[config.mk]
export PLATFORM = ihp-sg13g2
export DESIGN_NAME = note_score_counter
export DESIGN_NICKNAME = d
export VERILOG_FILES = /design/src/rtl/note_score_counter.sv
export SDC_FILE = /design/constraint.sdc
export NUM_CORES = 1
export LEC_CHECK = 0
export BUFFER_PORTS_ARGS = -buffer_cell sg13g2_buf_4
export CAP_MARGIN = 25
export CELL_PAD_IN_SITES_DETAIL_PLACEMENT = 0
export CELL_PAD_IN_SITES_GLOBAL_PLACEMENT = 1
export CORE_MARGIN = 25
export CORE_UTILIZATION = 50
export CTS_CLUSTER_SIZE = 8
export DETAILED_ROUTE_END_ITERATION = 10
export MAX_ROUTING_LAYER = Metal4
export PLACE_DENSITY = 0.85
export SLEW_MARGIN = 20
export SYNTH_ARGS = -nofsm -noshare
export SYNTH_HDL_FRONTEND = slang
export SYNTH_SLANG_ARGS = --single-unit
export TNS_END_PERCENT = 1
[constraint.sdc]
create_clock -name clk -period 4.7 [get_ports clk]
set_input_delay 0.47 -clock clk [delete_from_list [all_inputs] [get_ports clk]]
set_output_delay 0.47 -clock clk [all_outputs]
set_load 0.01 [all_outputs]
[src/rtl/note_score_counter.sv]
// note_score_counter: debounces seven piano keys, judges each new press against the
// expected note, and keeps saturating hit/miss tallies for the downstream display.
`default_nettype none

module note_score_counter #(
    parameter int DEBOUNCE_CYCLES = 20000,
    parameter int TIMEOUT_CYCLES  = 50000000,
    parameter int MAX_SCORE       = 99
) (
    input  logic       clk,
    input  logic       rst,
    input  logic [6:0] key_in,
    input  logic [2:0] expected_note,
    input  logic       expected_valid,
    input  logic       game_en,
    input  logic       clear,
    output logic [6:0] score,
    output logic [6:0] miss_count,
    output logic       hit_pulse,
    output logic       miss_pulse,
    output logic       next_req,
    output logic       busy
);

    localparam int DW = (DEBOUNCE_CYCLES > 1) ? $clog2(DEBOUNCE_CYCLES) : 1;
    localparam int TW = (TIMEOUT_CYCLES > 1) ? $clog2(TIMEOUT_CYCLES) : 1;
    localparam logic [DW-1:0] DB_LAST = DW'(DEBOUNCE_CYCLES - 1);
    localparam logic [TW-1:0] TO_LAST = TW'(TIMEOUT_CYCLES - 1);
    localparam logic [6:0]    SAT     = 7'(MAX_SCORE);

    typedef enum logic [1:0] {
        S_IDLE    = 2'd0,
        S_WAIT    = 2'd1,
        S_JUDGE   = 2'd2,
        S_RELEASE = 2'd3
    } state_t;

    logic [6:0]    sync1, sync2, deb, deb_d;
    logic [DW-1:0] db_cnt [7];
    logic [6:0]    latched;
    logic [TW-1:0] timer;
    state_t        state;

    logic       press;
    logic       is_hit;

    // Two-flop synchroniser followed by a per-key stability counter.
    always_ff @(posedge clk or posedge rst) begin
        if (rst) begin
            sync1 <= '0;
            sync2 <= '0;
            deb   <= '0;
            deb_d <= '0;
            for (int i = 0; i < 7; i++) db_cnt[i] <= '0;
        end else begin
            sync1 <= key_in;
            sync2 <= sync1;
            deb_d <= deb;
            for (int i = 0; i < 7; i++) begin
                if (sync2[i] != deb[i]) begin
                    if (db_cnt[i] == DB_LAST) begin
                        deb[i]    <= ~deb[i];
                        db_cnt[i] <= '0;
                    end else begin
                        db_cnt[i] <= db_cnt[i] + 1'b1;
                    end
                end else begin
                    db_cnt[i] <= '0;
                end
            end
        end
    end

    assign press  = |(deb & ~deb_d);
    assign is_hit = (expected_note <= 3'd6) && $onehot(latched) &&
                    (latched == (7'd1 << expected_note));

    always_ff @(posedge clk or posedge rst) begin
        if (rst) begin
            state      <= S_IDLE;
            timer      <= '0;
            latched    <= '0;
            score      <= '0;
            miss_count <= '0;
            hit_pulse  <= 1'b0;
            miss_pulse <= 1'b0;
            next_req   <= 1'b0;
            busy       <= 1'b0;
        end else begin
            hit_pulse  <= 1'b0;
            miss_pulse <= 1'b0;
            next_req   <= 1'b0;
            if (!game_en) begin
                state <= S_IDLE;
                busy  <= 1'b0;
            end else begin
                case (state)
                    S_IDLE: begin
                        if (expected_valid) begin
                            state <= S_WAIT;
                            timer <= '0;
                            busy  <= 1'b1;
                        end else begin
                            busy  <= 1'b0;
                        end
                    end
                    S_WAIT: begin
                        busy <= 1'b1;
                        // Without a valid note the round is frozen: no timeout, no judging.
                        if (expected_valid) begin
                            if (press) begin
                                latched <= deb;
                                state   <= S_JUDGE;
                            end else if (timer == TO_LAST) begin
                                miss_pulse <= 1'b1;
                                next_req   <= 1'b1;
                                if (miss_count < SAT) miss_count <= miss_count + 1'b1;
                                state <= S_RELEASE;
                            end else begin
                                timer <= timer + 1'b1;
                            end
                        end
                    end
                    S_JUDGE: begin
                        busy     <= 1'b1;
                        next_req <= 1'b1;
                        if (is_hit) begin
                            hit_pulse <= 1'b1;
                            if (score < SAT) score <= score + 1'b1;
                        end else begin
                            miss_pulse <= 1'b1;
                            if (miss_count < SAT) miss_count <= miss_count + 1'b1;
                        end
                        state <= S_RELEASE;
                    end
                    S_RELEASE: begin
                        if (deb == 7'd0) begin
                            if (expected_valid) begin
                                state <= S_WAIT;
                                timer <= '0;
                                busy  <= 1'b1;
                            end else begin
                                state <= S_IDLE;
                                busy  <= 1'b0;
                            end
                        end else begin
                            busy <= 1'b1;
                        end
                    end
                    default: begin
                        state <= S_IDLE;
                        busy  <= 1'b0;
                    end
                endcase
            end
            // Clear overrides any increment scheduled above in the same cycle.
            if (clear) begin
                score      <= '0;
                miss_count <= '0;
            end
        end
    end

endmodule

`default_nettype wire

==> out/results.ini, run 1 <==
[critical_path]
start_kind=flip-flop
required_ns=4.95
criticalPathCategory=flip-flop to flip-flop
crit_fanout=8
crit_arrival_ns=2.20
cp-end-kind=flip-flop

[placement]
globalplace.congestion=0.6270
placedCellCount=872
portBuffers=32
dp.final_hpwl_um=15120

[clock_network]
cts_tree=done
cts_buffer_depth=3
clkSinkCount=186
cts-htree-levels=5
cts_root_buf=buf_8
ctsHoldBuffers=0
clk_latency_ns=0.38
cts.clk_slew.worst_paths_ns=0.03
cts_buffers=49
ctsResizeCount=0
cts_setup_buffers=0

[yosys]
seq_area_frac_synth_pct=57.78
yosysTopAreaCell=dfrbpq_1
synth_fp_nets=853
synth_area_per_cell_um2=18.82
synth_flop_cell=dfrbpq_1
ys_types=30
synthesis.instances=838
synth_top_area_share_pct=57.78
yosys_register_bits=186
synth_area_mm2=0.01577
synth_most_common_cell=dfrbpq_1
ys_warn_count=1
synth_common_cells=dfrbpq_1, nor2_1, xor2_1
synth_area_leaders=dfrbpq_1, nor2_1, xor2_1

[timing]
fmax_mhz=514.0
drv_fanout=1
finalHoldViolations=0
setup_viol=0
finalClockSkew_ns=0.01291
rsz0062_at_grt=false
setup_tns_ns=0
worstMarginPinSlew_ns=0.4206
period_share_pct=41.39
min_period_ns=1.945
slew_headroom_pct=83.23
slew_violations=0

[routing]
drt-initial-drc-count=240
drt.antenna.violating_nets=0
drcViolationCount=0
num_vias=5606
routed_wl_um=21080
routed_via_density=6.047
wl_metal3_um=9541
avgRoutedWirePerCell_um=22.74
metal4_length_um=202
drt_first_pass_iters=4
wl_metal2_um=11340

[global_routing]
grt_max_degree=17
grt_usage_pct=7.877
antenna_found_initial=0
grt_pass1_vias=6095
grt_pass1_wl_um=35940
grt_overflow=0

[finish]
syn_to_final_growth_pct=12.31
antennaDiodeCount=0
layoutNonFillerInstCount=927
drive_gt1_share_pct=9.169
nNetsFinal=938

[pwr]
vdd.ir_drop.worst_mv=2.321
power_density_mw_per_mm2=211.6
p_leak_nw=923.4

[die]
rows=46
dieArea_mm2=0.05180
die_w_um=227.6
core-area_mm2=0.03080
io_pins=33
start_util_pct=51.20
tapCellCount=0
die_height_um=227.6

[run_status]
status=complete, but fails checks
violations=max-fanout violations

[flow_run]
maxCapViolations=0

[worst_hold_path]
min_path_type=input pin to flip-flop

[metrics by stage]
stage	total power [mW]	util (%)	setup slack (ns)	hold slack [ns]	area (um2)
after floorplan	2.268	-	0.8652	0.1836	15770
after global placement	2.276	52.52	2.810	0.1845	16170
after CTS	3.773	57.51	2.764	0.1640	17710
after detailed placement	2.278	52.52	2.754	0.1842	16170
final	3.748	57.51	2.755	0.1830	17710
after global routing	3.853	57.51	2.540	0.1294	17710
[area by class of cell]
type                       count  area [um2]
clock buffer                  49        1504
clock inverter                 6       32.66
fill                        1570       13090
inverter                      25       136.1
multi-input combinational    588        6164
sequential                   186        9112
timing repair buffer          73       762.0
[where the power goes]
group | switching, mW | internal, mW
Sequential | 0.0154 | 2.17
Combinational | 0.0482 | 0.0269
Clock | 0.475 | 1.01
Total | 0.538 | 3.21
[metal layers]
metal / global-route usage, % / share of wire, % / vias to the layer above
Metal1: - / - / 3096
Metal2: 13.76 / 54 / 2465
Metal3: 9.433 / 45 / 45
Metal4: 0 / 0.96 / 0
Metal5: - / 0 / -
[sequential cells by signal, summed over array words and instances (netlist names), 2 cells and up]
name	count
deb_d	7
sync2	7
sync1	7
state	2
db_cnt	105
timer	26
deb	7
score	7
latched	7
miss_count	7
[worst paths after layout]
check                                from    endpoint  slack, ns  cells past startpoint
worst min-delay path            key_in[0]    sync1[0]       0.18                      1
min in group asynchronous             rst  db_cnt[98]       0.38                      2
worst max-delay path               deb[6]   timer[15]       2.75                      8
worst min register to register   sync1[1]    sync2[1]       0.18                      0
worst max register to register     deb[6]   timer[15]       2.75                      8
max in group asynchronous             rst  db_cnt[36]       3.23                      7
[placed cells by master, fill, tap and decap left out]
cell	netlist	routed
dfrbpq_1	186	186
nor2_1	150	150
xor2_1	72	72
xnor2_1	64	64
nand2_1	56	56
nand3_1	47	47
buf_1	29	41
buf_8	2	33
buf_4	5	32
inv_1	25	31
and2_1	26	26
nor3_1	24	24
nand4_1	20	20
mux2_1	19	19
and4_1	18	18
nor4_1	17	17
buf_16	0	16
o21ai_1	15	15
nand2b_1	14	14
nor2b_1	13	13
and3_1	13	13
a21oi_1	6	6
a21o_1	4	4
or4_1	3	3
a221oi_1	2	2
and4_2	1	1
nor4_2	1	1
nand3b_1	1	1
a21oi_2	1	1
nor3_2	1	1
[worst max-delay path, stage by stage (launching register included)]
cell and delay [ns]:
dfrbpq_1 0.21, nor4_1 0.26, nand4_1 0.23, and2_1 0.14, a221oi_1 0.38, buf_1 0.25
nand4_1 0.16, xor2_1 0.13, nor2_1 0.05
[cell families after synthesis]
kind of cell | share of synthesized area (%)
multiplexers | 2.186
buffers and inverters | 3.130
AO/OA/AOI/OAI | 1.806
AND/OR/NAND/NOR | 22.58
XOR/XNOR | 12.52
flip-flops | 57.78
Note: power is estimated with default switching activity, not from simulation.
==> run 2: changes to the inputs <==
Settings changed: CORE_UTILIZATION 50 to 46, PLACE_DENSITY 0.85 to 0.83.
Clock period 4.7 ns to 1.7 ns, I/O delays scaled along.
==> out/results.ini, run 2 (synthesis results as in run 1) <==
[critical_path]
reg2reg_depth=7  ; was 8
cp-end-kind=flip-flop  ; unchanged
crit_arrival_ns=1.82  ; was 2.20 ns
worstPathCellList=and4_2, nand4_1, nor4_2, a21oi_2, nor3_2, nand4_1, mux2_1  ; was nor4_1, nand4_1, and2_1, a221oi_1, buf_1, nand4_1, xor2_1, nor2_1
crit_top_cell=nand4_1  ; unchanged
r2r_slack_ns=0.13  ; was 2.75 ns
start_kind=flip-flop  ; unchanged
rr_endpoint=miss_count[5]  ; was timer[15]
criticalPathCategory=flip-flop to flip-flop  ; unchanged
required_ns=1.95  ; was 4.95 ns
cpMaxStageDelayCell=nor4_2  ; was a221oi_1
cp_slowest_stage_delay_ns=0.28  ; was 0.38 ns
crit_path_end=miss_count[5]  ; was timer[15]
timing.rr.start=timer[0]  ; was deb[6]
critPathLaunch=timer[0]  ; was deb[6]
crit_fanout=6  ; was 8

[timing]
finalClockSkew_ns=0.01285  ; was 0.01291 ns
slew_violations=0  ; unchanged
holdWs_ns=0.01744  ; was 0.1830 ns
rsz0062_at_grt=false  ; unchanged
worstMarginPinSlew_ns=0.4484  ; was 0.4206 ns
setup_viol=0  ; unchanged
period_share_pct=92.25  ; was 41.39%
finalHoldViolations=0  ; unchanged
fmax_mhz=637.6  ; was 514.0 MHz
min_period_ns=1.568  ; was 1.945 ns
drv_fanout=1  ; unchanged
slew_headroom_pct=82.12  ; was 83.23%
setup_tns_ns=0  ; unchanged

[global_routing]
grt_pass1_wl_um=36140  ; was 35940 um
antenna_found_initial=0  ; unchanged
grt_usage_pct=7.391  ; was 7.877%
grt_overflow=0  ; unchanged
grt_pass1_vias=6133  ; was 6095
grt_max_degree=17  ; unchanged

[pwr]
p_leak_nw=1075  ; was 923.4 nW
power_density_mw_per_mm2=576.3  ; was 211.6 mW/mm2
vdd.ir_drop.worst_mv=5.025  ; was 2.321 mV
finalPower_mw=10.41  ; was 3.748 mW

[finish]
largest_reg_flops=105  ; unchanged
layoutNonFillerInstCount=959  ; was 927
largest_registers=db_cnt (105), timer (26)  ; unchanged
final_common_cell=dfrbpq_1  ; unchanged
regMostFlops=db_cnt  ; unchanged
final_cell_mix=dfrbpq_1, nor2_1, xor2_1, xnor2_1, nand2_1  ; unchanged
nNetsFinal=970  ; was 938
nFillCells=1770  ; was 1570
drive_gt1_share_pct=9.906  ; was 9.169%
antennaDiodeCount=0  ; unchanged
syn_to_final_growth_pct=14.56  ; was 12.31%

[routing]
drt.antenna.violating_nets=0  ; unchanged
drcViolationCount=0  ; unchanged
num_vias=5600  ; was 5606
routed_via_density=5.839  ; was 6.047
drt-initial-drc-count=187  ; was 240
avgRoutedWirePerCell_um=22.09  ; was 22.74 um
drt_first_pass_iters=4  ; unchanged
routed_wl_um=21180  ; was 21080 um

[die]
start_util_pct=47.15  ; was 51.20%
core-area_mm2=0.03344  ; was 0.03080 mm2
rows=48  ; was 46
die_height_um=235.2  ; was 227.6 um
dieArea_mm2=0.05530  ; was 0.05180 mm2
die_w_um=235.2  ; was 227.6 um
tapCellCount=0  ; unchanged
io_pins=33  ; unchanged

[run_status]
violations=max-fanout violations  ; unchanged
status=complete, but fails checks  ; unchanged

[placement]
placedCellCount=892  ; was 872
globalplace.congestion=0.6280  ; was 0.6270
portBuffers=32  ; unchanged
dp.final_hpwl_um=15300  ; was 15120 um

[clock_network]
cts_tree=done  ; unchanged
cts_buffer_depth=3  ; unchanged
cts.clk_slew.worst_paths_ns=0.03  ; about the same
clkSinkCount=186  ; unchanged
cts-htree-levels=5  ; unchanged
clk_latency_ns=0.38  ; about the same
cts_buffers=49  ; unchanged
cts_root_buf=buf_8  ; unchanged

[flow_run]
maxCapViolations=0  ; unchanged

[worst_hold_path]
hold_path_startpoint=expected_valid  ; was key_in[0]
min_path_type=input pin to flip-flop  ; unchanged

==> run 2: cell types whose count changed in the layout (fill, tap and decap cells not counted) <==
cell / previous run / this run
buf_1: 41 / 55
buf_2: 0 / 8
dlygate4sd3_1: 0 / 10
inv_1: 31 / 30
inv_4: 0 / 1
nor4_1: 17 / 16
nor4_2: 1 / 2
==> run 2: how the worst min path moves through the flow <==
| stage | endpoint | cells past startpoint | slack (ns) |
|---|---|---|---|
| 2_1_floorplan | sync2[0] | 0 | 0.18 |
| 3_3_place_gp | sync2[2] | 0 | 0.19 |
| 3_5_place_dp | sync2[6] | 0 | 0.18 |
| 4_1_cts | state[0] | 3 | 0.006 |
| 5_1_grt | miss_pulse | 3 | 0.02 |
| 6_report | state[0] | 3 | 0.02 |
==> run 2: where the power goes <==
part	internal, mW	switching, mW
Clock	2.80	1.34
Sequential	6.00	0.0409
Combinational	0.0933	0.138
Total	8.89	1.52
==> run 2: repair_timing <==
item,4_1_cts,5_1_grt
endpoints found under the setup margin,0,8
resized for setup,0,1
endpoints found under the hold margin,9,1
setup buffers,0,2
hold buffers,9,1
==> run 2: per-stage QoR <==
step	worst slack, ns	util [%]	instance area [um2]
after global placement	0.1311	48.85	16340
final	0.1317	54.01	18060
after detailed placement	0.1094	48.85	16340
after global routing	0.007267	54.01	18060
after CTS	0.1012	53.88	18020
after floorplan	0.2426	-	15770
==> run 2: area by class of cell <==
| type | instances | area (um2) | share of cell area [%] |
|---|---|---|---|
| clock buffers | 49 | 1504 | 8.327 |
| flip-flops and latches | 186 | 9112 | 50.44 |
| inverters | 25 | 141.5 | 0.7834 |
| repair buffers | 105 | 1100 | 6.087 |
| multi-input cells | 588 | 6174 | 34.18 |
| clock inverters | 6 | 32.66 | 0.1808 |
==> run 2: critical path: cells and delay by family (launching register included) <==
family	cells	cell delay, ns
AOI/OAI and AO/OA	1	0.14
DFF	1	0.22
muxes	1	0.15
and+or+nand+nor	5	0.94
==> run 2: routing by layer <==
layer / routed length, um / vias to the layer above / part of all wire [%] / GRT usage [%]
Metal3: 9347 / 16 / 44 / 8.687
Metal5: 0 / - / 0 / -
Metal2: 11770 / 2413 / 56 / 13.13
Metal4: 58 / 0 / 0.27 / 0
Metal1: - / 3171 / - / -
==> run 3: changes to the inputs <==
Settings changed: CORE_MARGIN 25 to 30, RECOVER_POWER from default to 25.
==> out/results.ini, run 3 (synthesis results as in run 1) <==
[critical_path]
start_kind=flip-flop  ; unchanged
criticalPathCategory=flip-flop to flip-flop  ; unchanged
cp-end-kind=flip-flop  ; unchanged
crit_fanout=6  ; unchanged
crit_arrival_ns=1.82  ; about the same
required_ns=1.94  ; was 1.95 ns

[finish]
nFillCells=1754  ; was 1770
nNetsFinal=975  ; was 970
drive_gt1_share_pct=8.610  ; was 9.906%
syn_to_final_growth_pct=14.87  ; was 14.56%
largest_reg_flops=105  ; unchanged
final_common_cell=dfrbpq_1  ; unchanged
antennaDiodeCount=0  ; unchanged
final_cell_mix=dfrbpq_1, nor2_1, xor2_1, xnor2_1, buf_1  ; was dfrbpq_1, nor2_1, xor2_1, xnor2_1, nand2_1
regMostFlops=db_cnt  ; unchanged
largest_registers=db_cnt (105), timer (26)  ; unchanged

[clock_network]
clk_latency_ns=0.37  ; was 0.38 ns
cts_tree=done  ; unchanged
clkSinkCount=186  ; unchanged
cts-htree-levels=5  ; unchanged
cts.clk_slew.worst_paths_ns=0.03  ; about the same
cts_buffers=49  ; unchanged
cts_buffer_depth=3  ; unchanged
cts_root_buf=buf_8  ; unchanged

[routing]
drt.antenna.violating_nets=0  ; unchanged
avgRoutedWirePerCell_um=22.22  ; was 22.09 um
num_vias=5690  ; was 5600
drt_first_pass_iters=4  ; unchanged
drcViolationCount=0  ; unchanged
routed_wl_um=21420  ; was 21180 um
drt-initial-drc-count=179  ; was 187
routed_via_density=5.902  ; was 5.839

[global_routing]
busiest_layer=Metal2  ; unchanged
grtUsagemetal3_pct=8.105  ; was 8.687%
grt_usage_pct=6.645  ; was 7.391%
grt_overflow=0  ; unchanged
grt_pass1_vias=6120  ; was 6133
grt_pass1_wl_um=35790  ; was 36140 um
grt_max_degree=17  ; unchanged
antenna_found_initial=0  ; unchanged
grt_util_metal2_pct=11.44  ; was 13.13%
gr-usage-metal4_pct=0  ; unchanged

[timing]
worstMarginPinSlew_ns=0.3885  ; was 0.4484 ns
slew_headroom_pct=84.50  ; was 82.12%
drv_fanout=1  ; unchanged
setup_viol=0  ; unchanged
fmax_mhz=632.6  ; was 637.6 MHz
finalClockSkew_ns=0.009147  ; was 0.01285 ns
rsz0062_at_grt=true  ; was false
holdWs_ns=0.1615  ; was 0.01744 ns
finalHoldViolations=0  ; unchanged
slew_violations=0  ; unchanged
min_period_ns=1.581  ; was 1.568 ns
setup_slack_ns=0.1191  ; was 0.1317 ns
period_share_pct=92.99  ; was 92.25%

[placement]
globalplace.congestion=0.6258  ; was 0.6280
dp.final_hpwl_um=15240  ; was 15300 um
dp_slack_ns=0.1041  ; was 0.1094 ns
portBuffers=32  ; unchanged

[die]
start_util_pct=47.03  ; was 47.15%
rows=48  ; unchanged
core-area_mm2=0.03353  ; was 0.03344 mm2
tapCellCount=0  ; unchanged
die_w_um=245.2  ; was 235.2 um
die_height_um=245.2  ; was 235.2 um
io_pins=33  ; unchanged
dieArea_mm2=0.06010  ; was 0.05530 mm2

[run_status]
violations=max-fanout violations  ; unchanged
status=complete, but fails checks  ; unchanged

[pwr]
vdd.ir_drop.worst_mv=8.586  ; was 5.025 mV
p_leak_nw=1082  ; was 1075 nW
power_density_mw_per_mm2=573.4  ; was 576.3 mW/mm2

[flow_run]
maxCapViolations=0  ; unchanged

[worst_hold_path]
min_path_type=input pin to flip-flop  ; unchanged

-- run 3: cell types whose count changed in the layout (fill, tap and decap cells not counted), sizes merged --
cell	change
buf	-3
dlygate4sd2	+8
-- run 3: power breakdown --
| part | total (mW) | internal [mW] | switching (mW) |
|---|---|---|---|
| Combinational | 0.230 | 0.0930 | 0.137 |
| Sequential | 6.04 | 6.00 | 0.0411 |
| Clock | 4.12 | 2.80 | 1.32 |
-- run 3: critical path, stage by stage, from the launching register on --
cell and delay, ns:
dfrbpq_1 0.22, and4_2 0.22, nand4_1 0.14, nor4_2 0.27, a21oi_2 0.14, nor3_2 0.15, buf_1 0.13, nand3_1 0.09
a21oi_1 0.09
-- run 3: what timing repair did --
action / CTS / global route
hold endpoints to repair: 10 / 1
resized for setup: 0 / 3
setup buffers: 0 / 3
hold buffers: 9 / 1
setup endpoints to repair: 0 / 9
-- run 3: path summary, 6_finish.rpt --
check / slack, ns / start / cells after the start / end
min in group asynchronous: 0.43 / rst / 3 / db_cnt[32]
max in group asynchronous: 0.68 / rst / 5 / db_cnt[24]
worst min register to register: 0.19 / sync1[5] / 0 / sync2[5]
worst max register to register: 0.12 / timer[0] / 8 / miss_count[3]
worst max-delay path: 0.12 / timer[0] / 8 / miss_count[3]
worst min-delay path: 0.16 / expected_note[1] / 4 / hit_pulse
-- run 3: routing by layer --
layer / routed length (um) / up-vias
Metal5: 0 / -
Metal4: 82 / 0
Metal3: 9758 / 25
Metal2: 11580 / 2481
Metal1: - / 3184
-- run 3: metrics by stage --
stage	util, %	power [mW]	cells	area, um2	setup TNS [ns]
after global placement	48.90	6.306	896	16390	0
after global routing	54.02	10.66	964	18110	-0.005534
after floorplan	-	6.226	838	15770	0
after detailed placement	48.90	6.310	896	16390	0
after CTS	53.92	10.45	960	18080	0
final	54.02	10.39	964	18110	0
-- run 3: cell type report --
cell class / instances / area [um2] / area share, %
Sequential cell: 186 / 9112 / 50.31
Multi-Input combinational cell: 588 / 6185 / 34.15
Clock buffer: 49 / 1504 / 8.304
Timing Repair Buffer: 110 / 1143 / 6.311
Inverter: 25 / 136.1 / 0.7513
Clock inverter: 6 / 32.66 / 0.1803
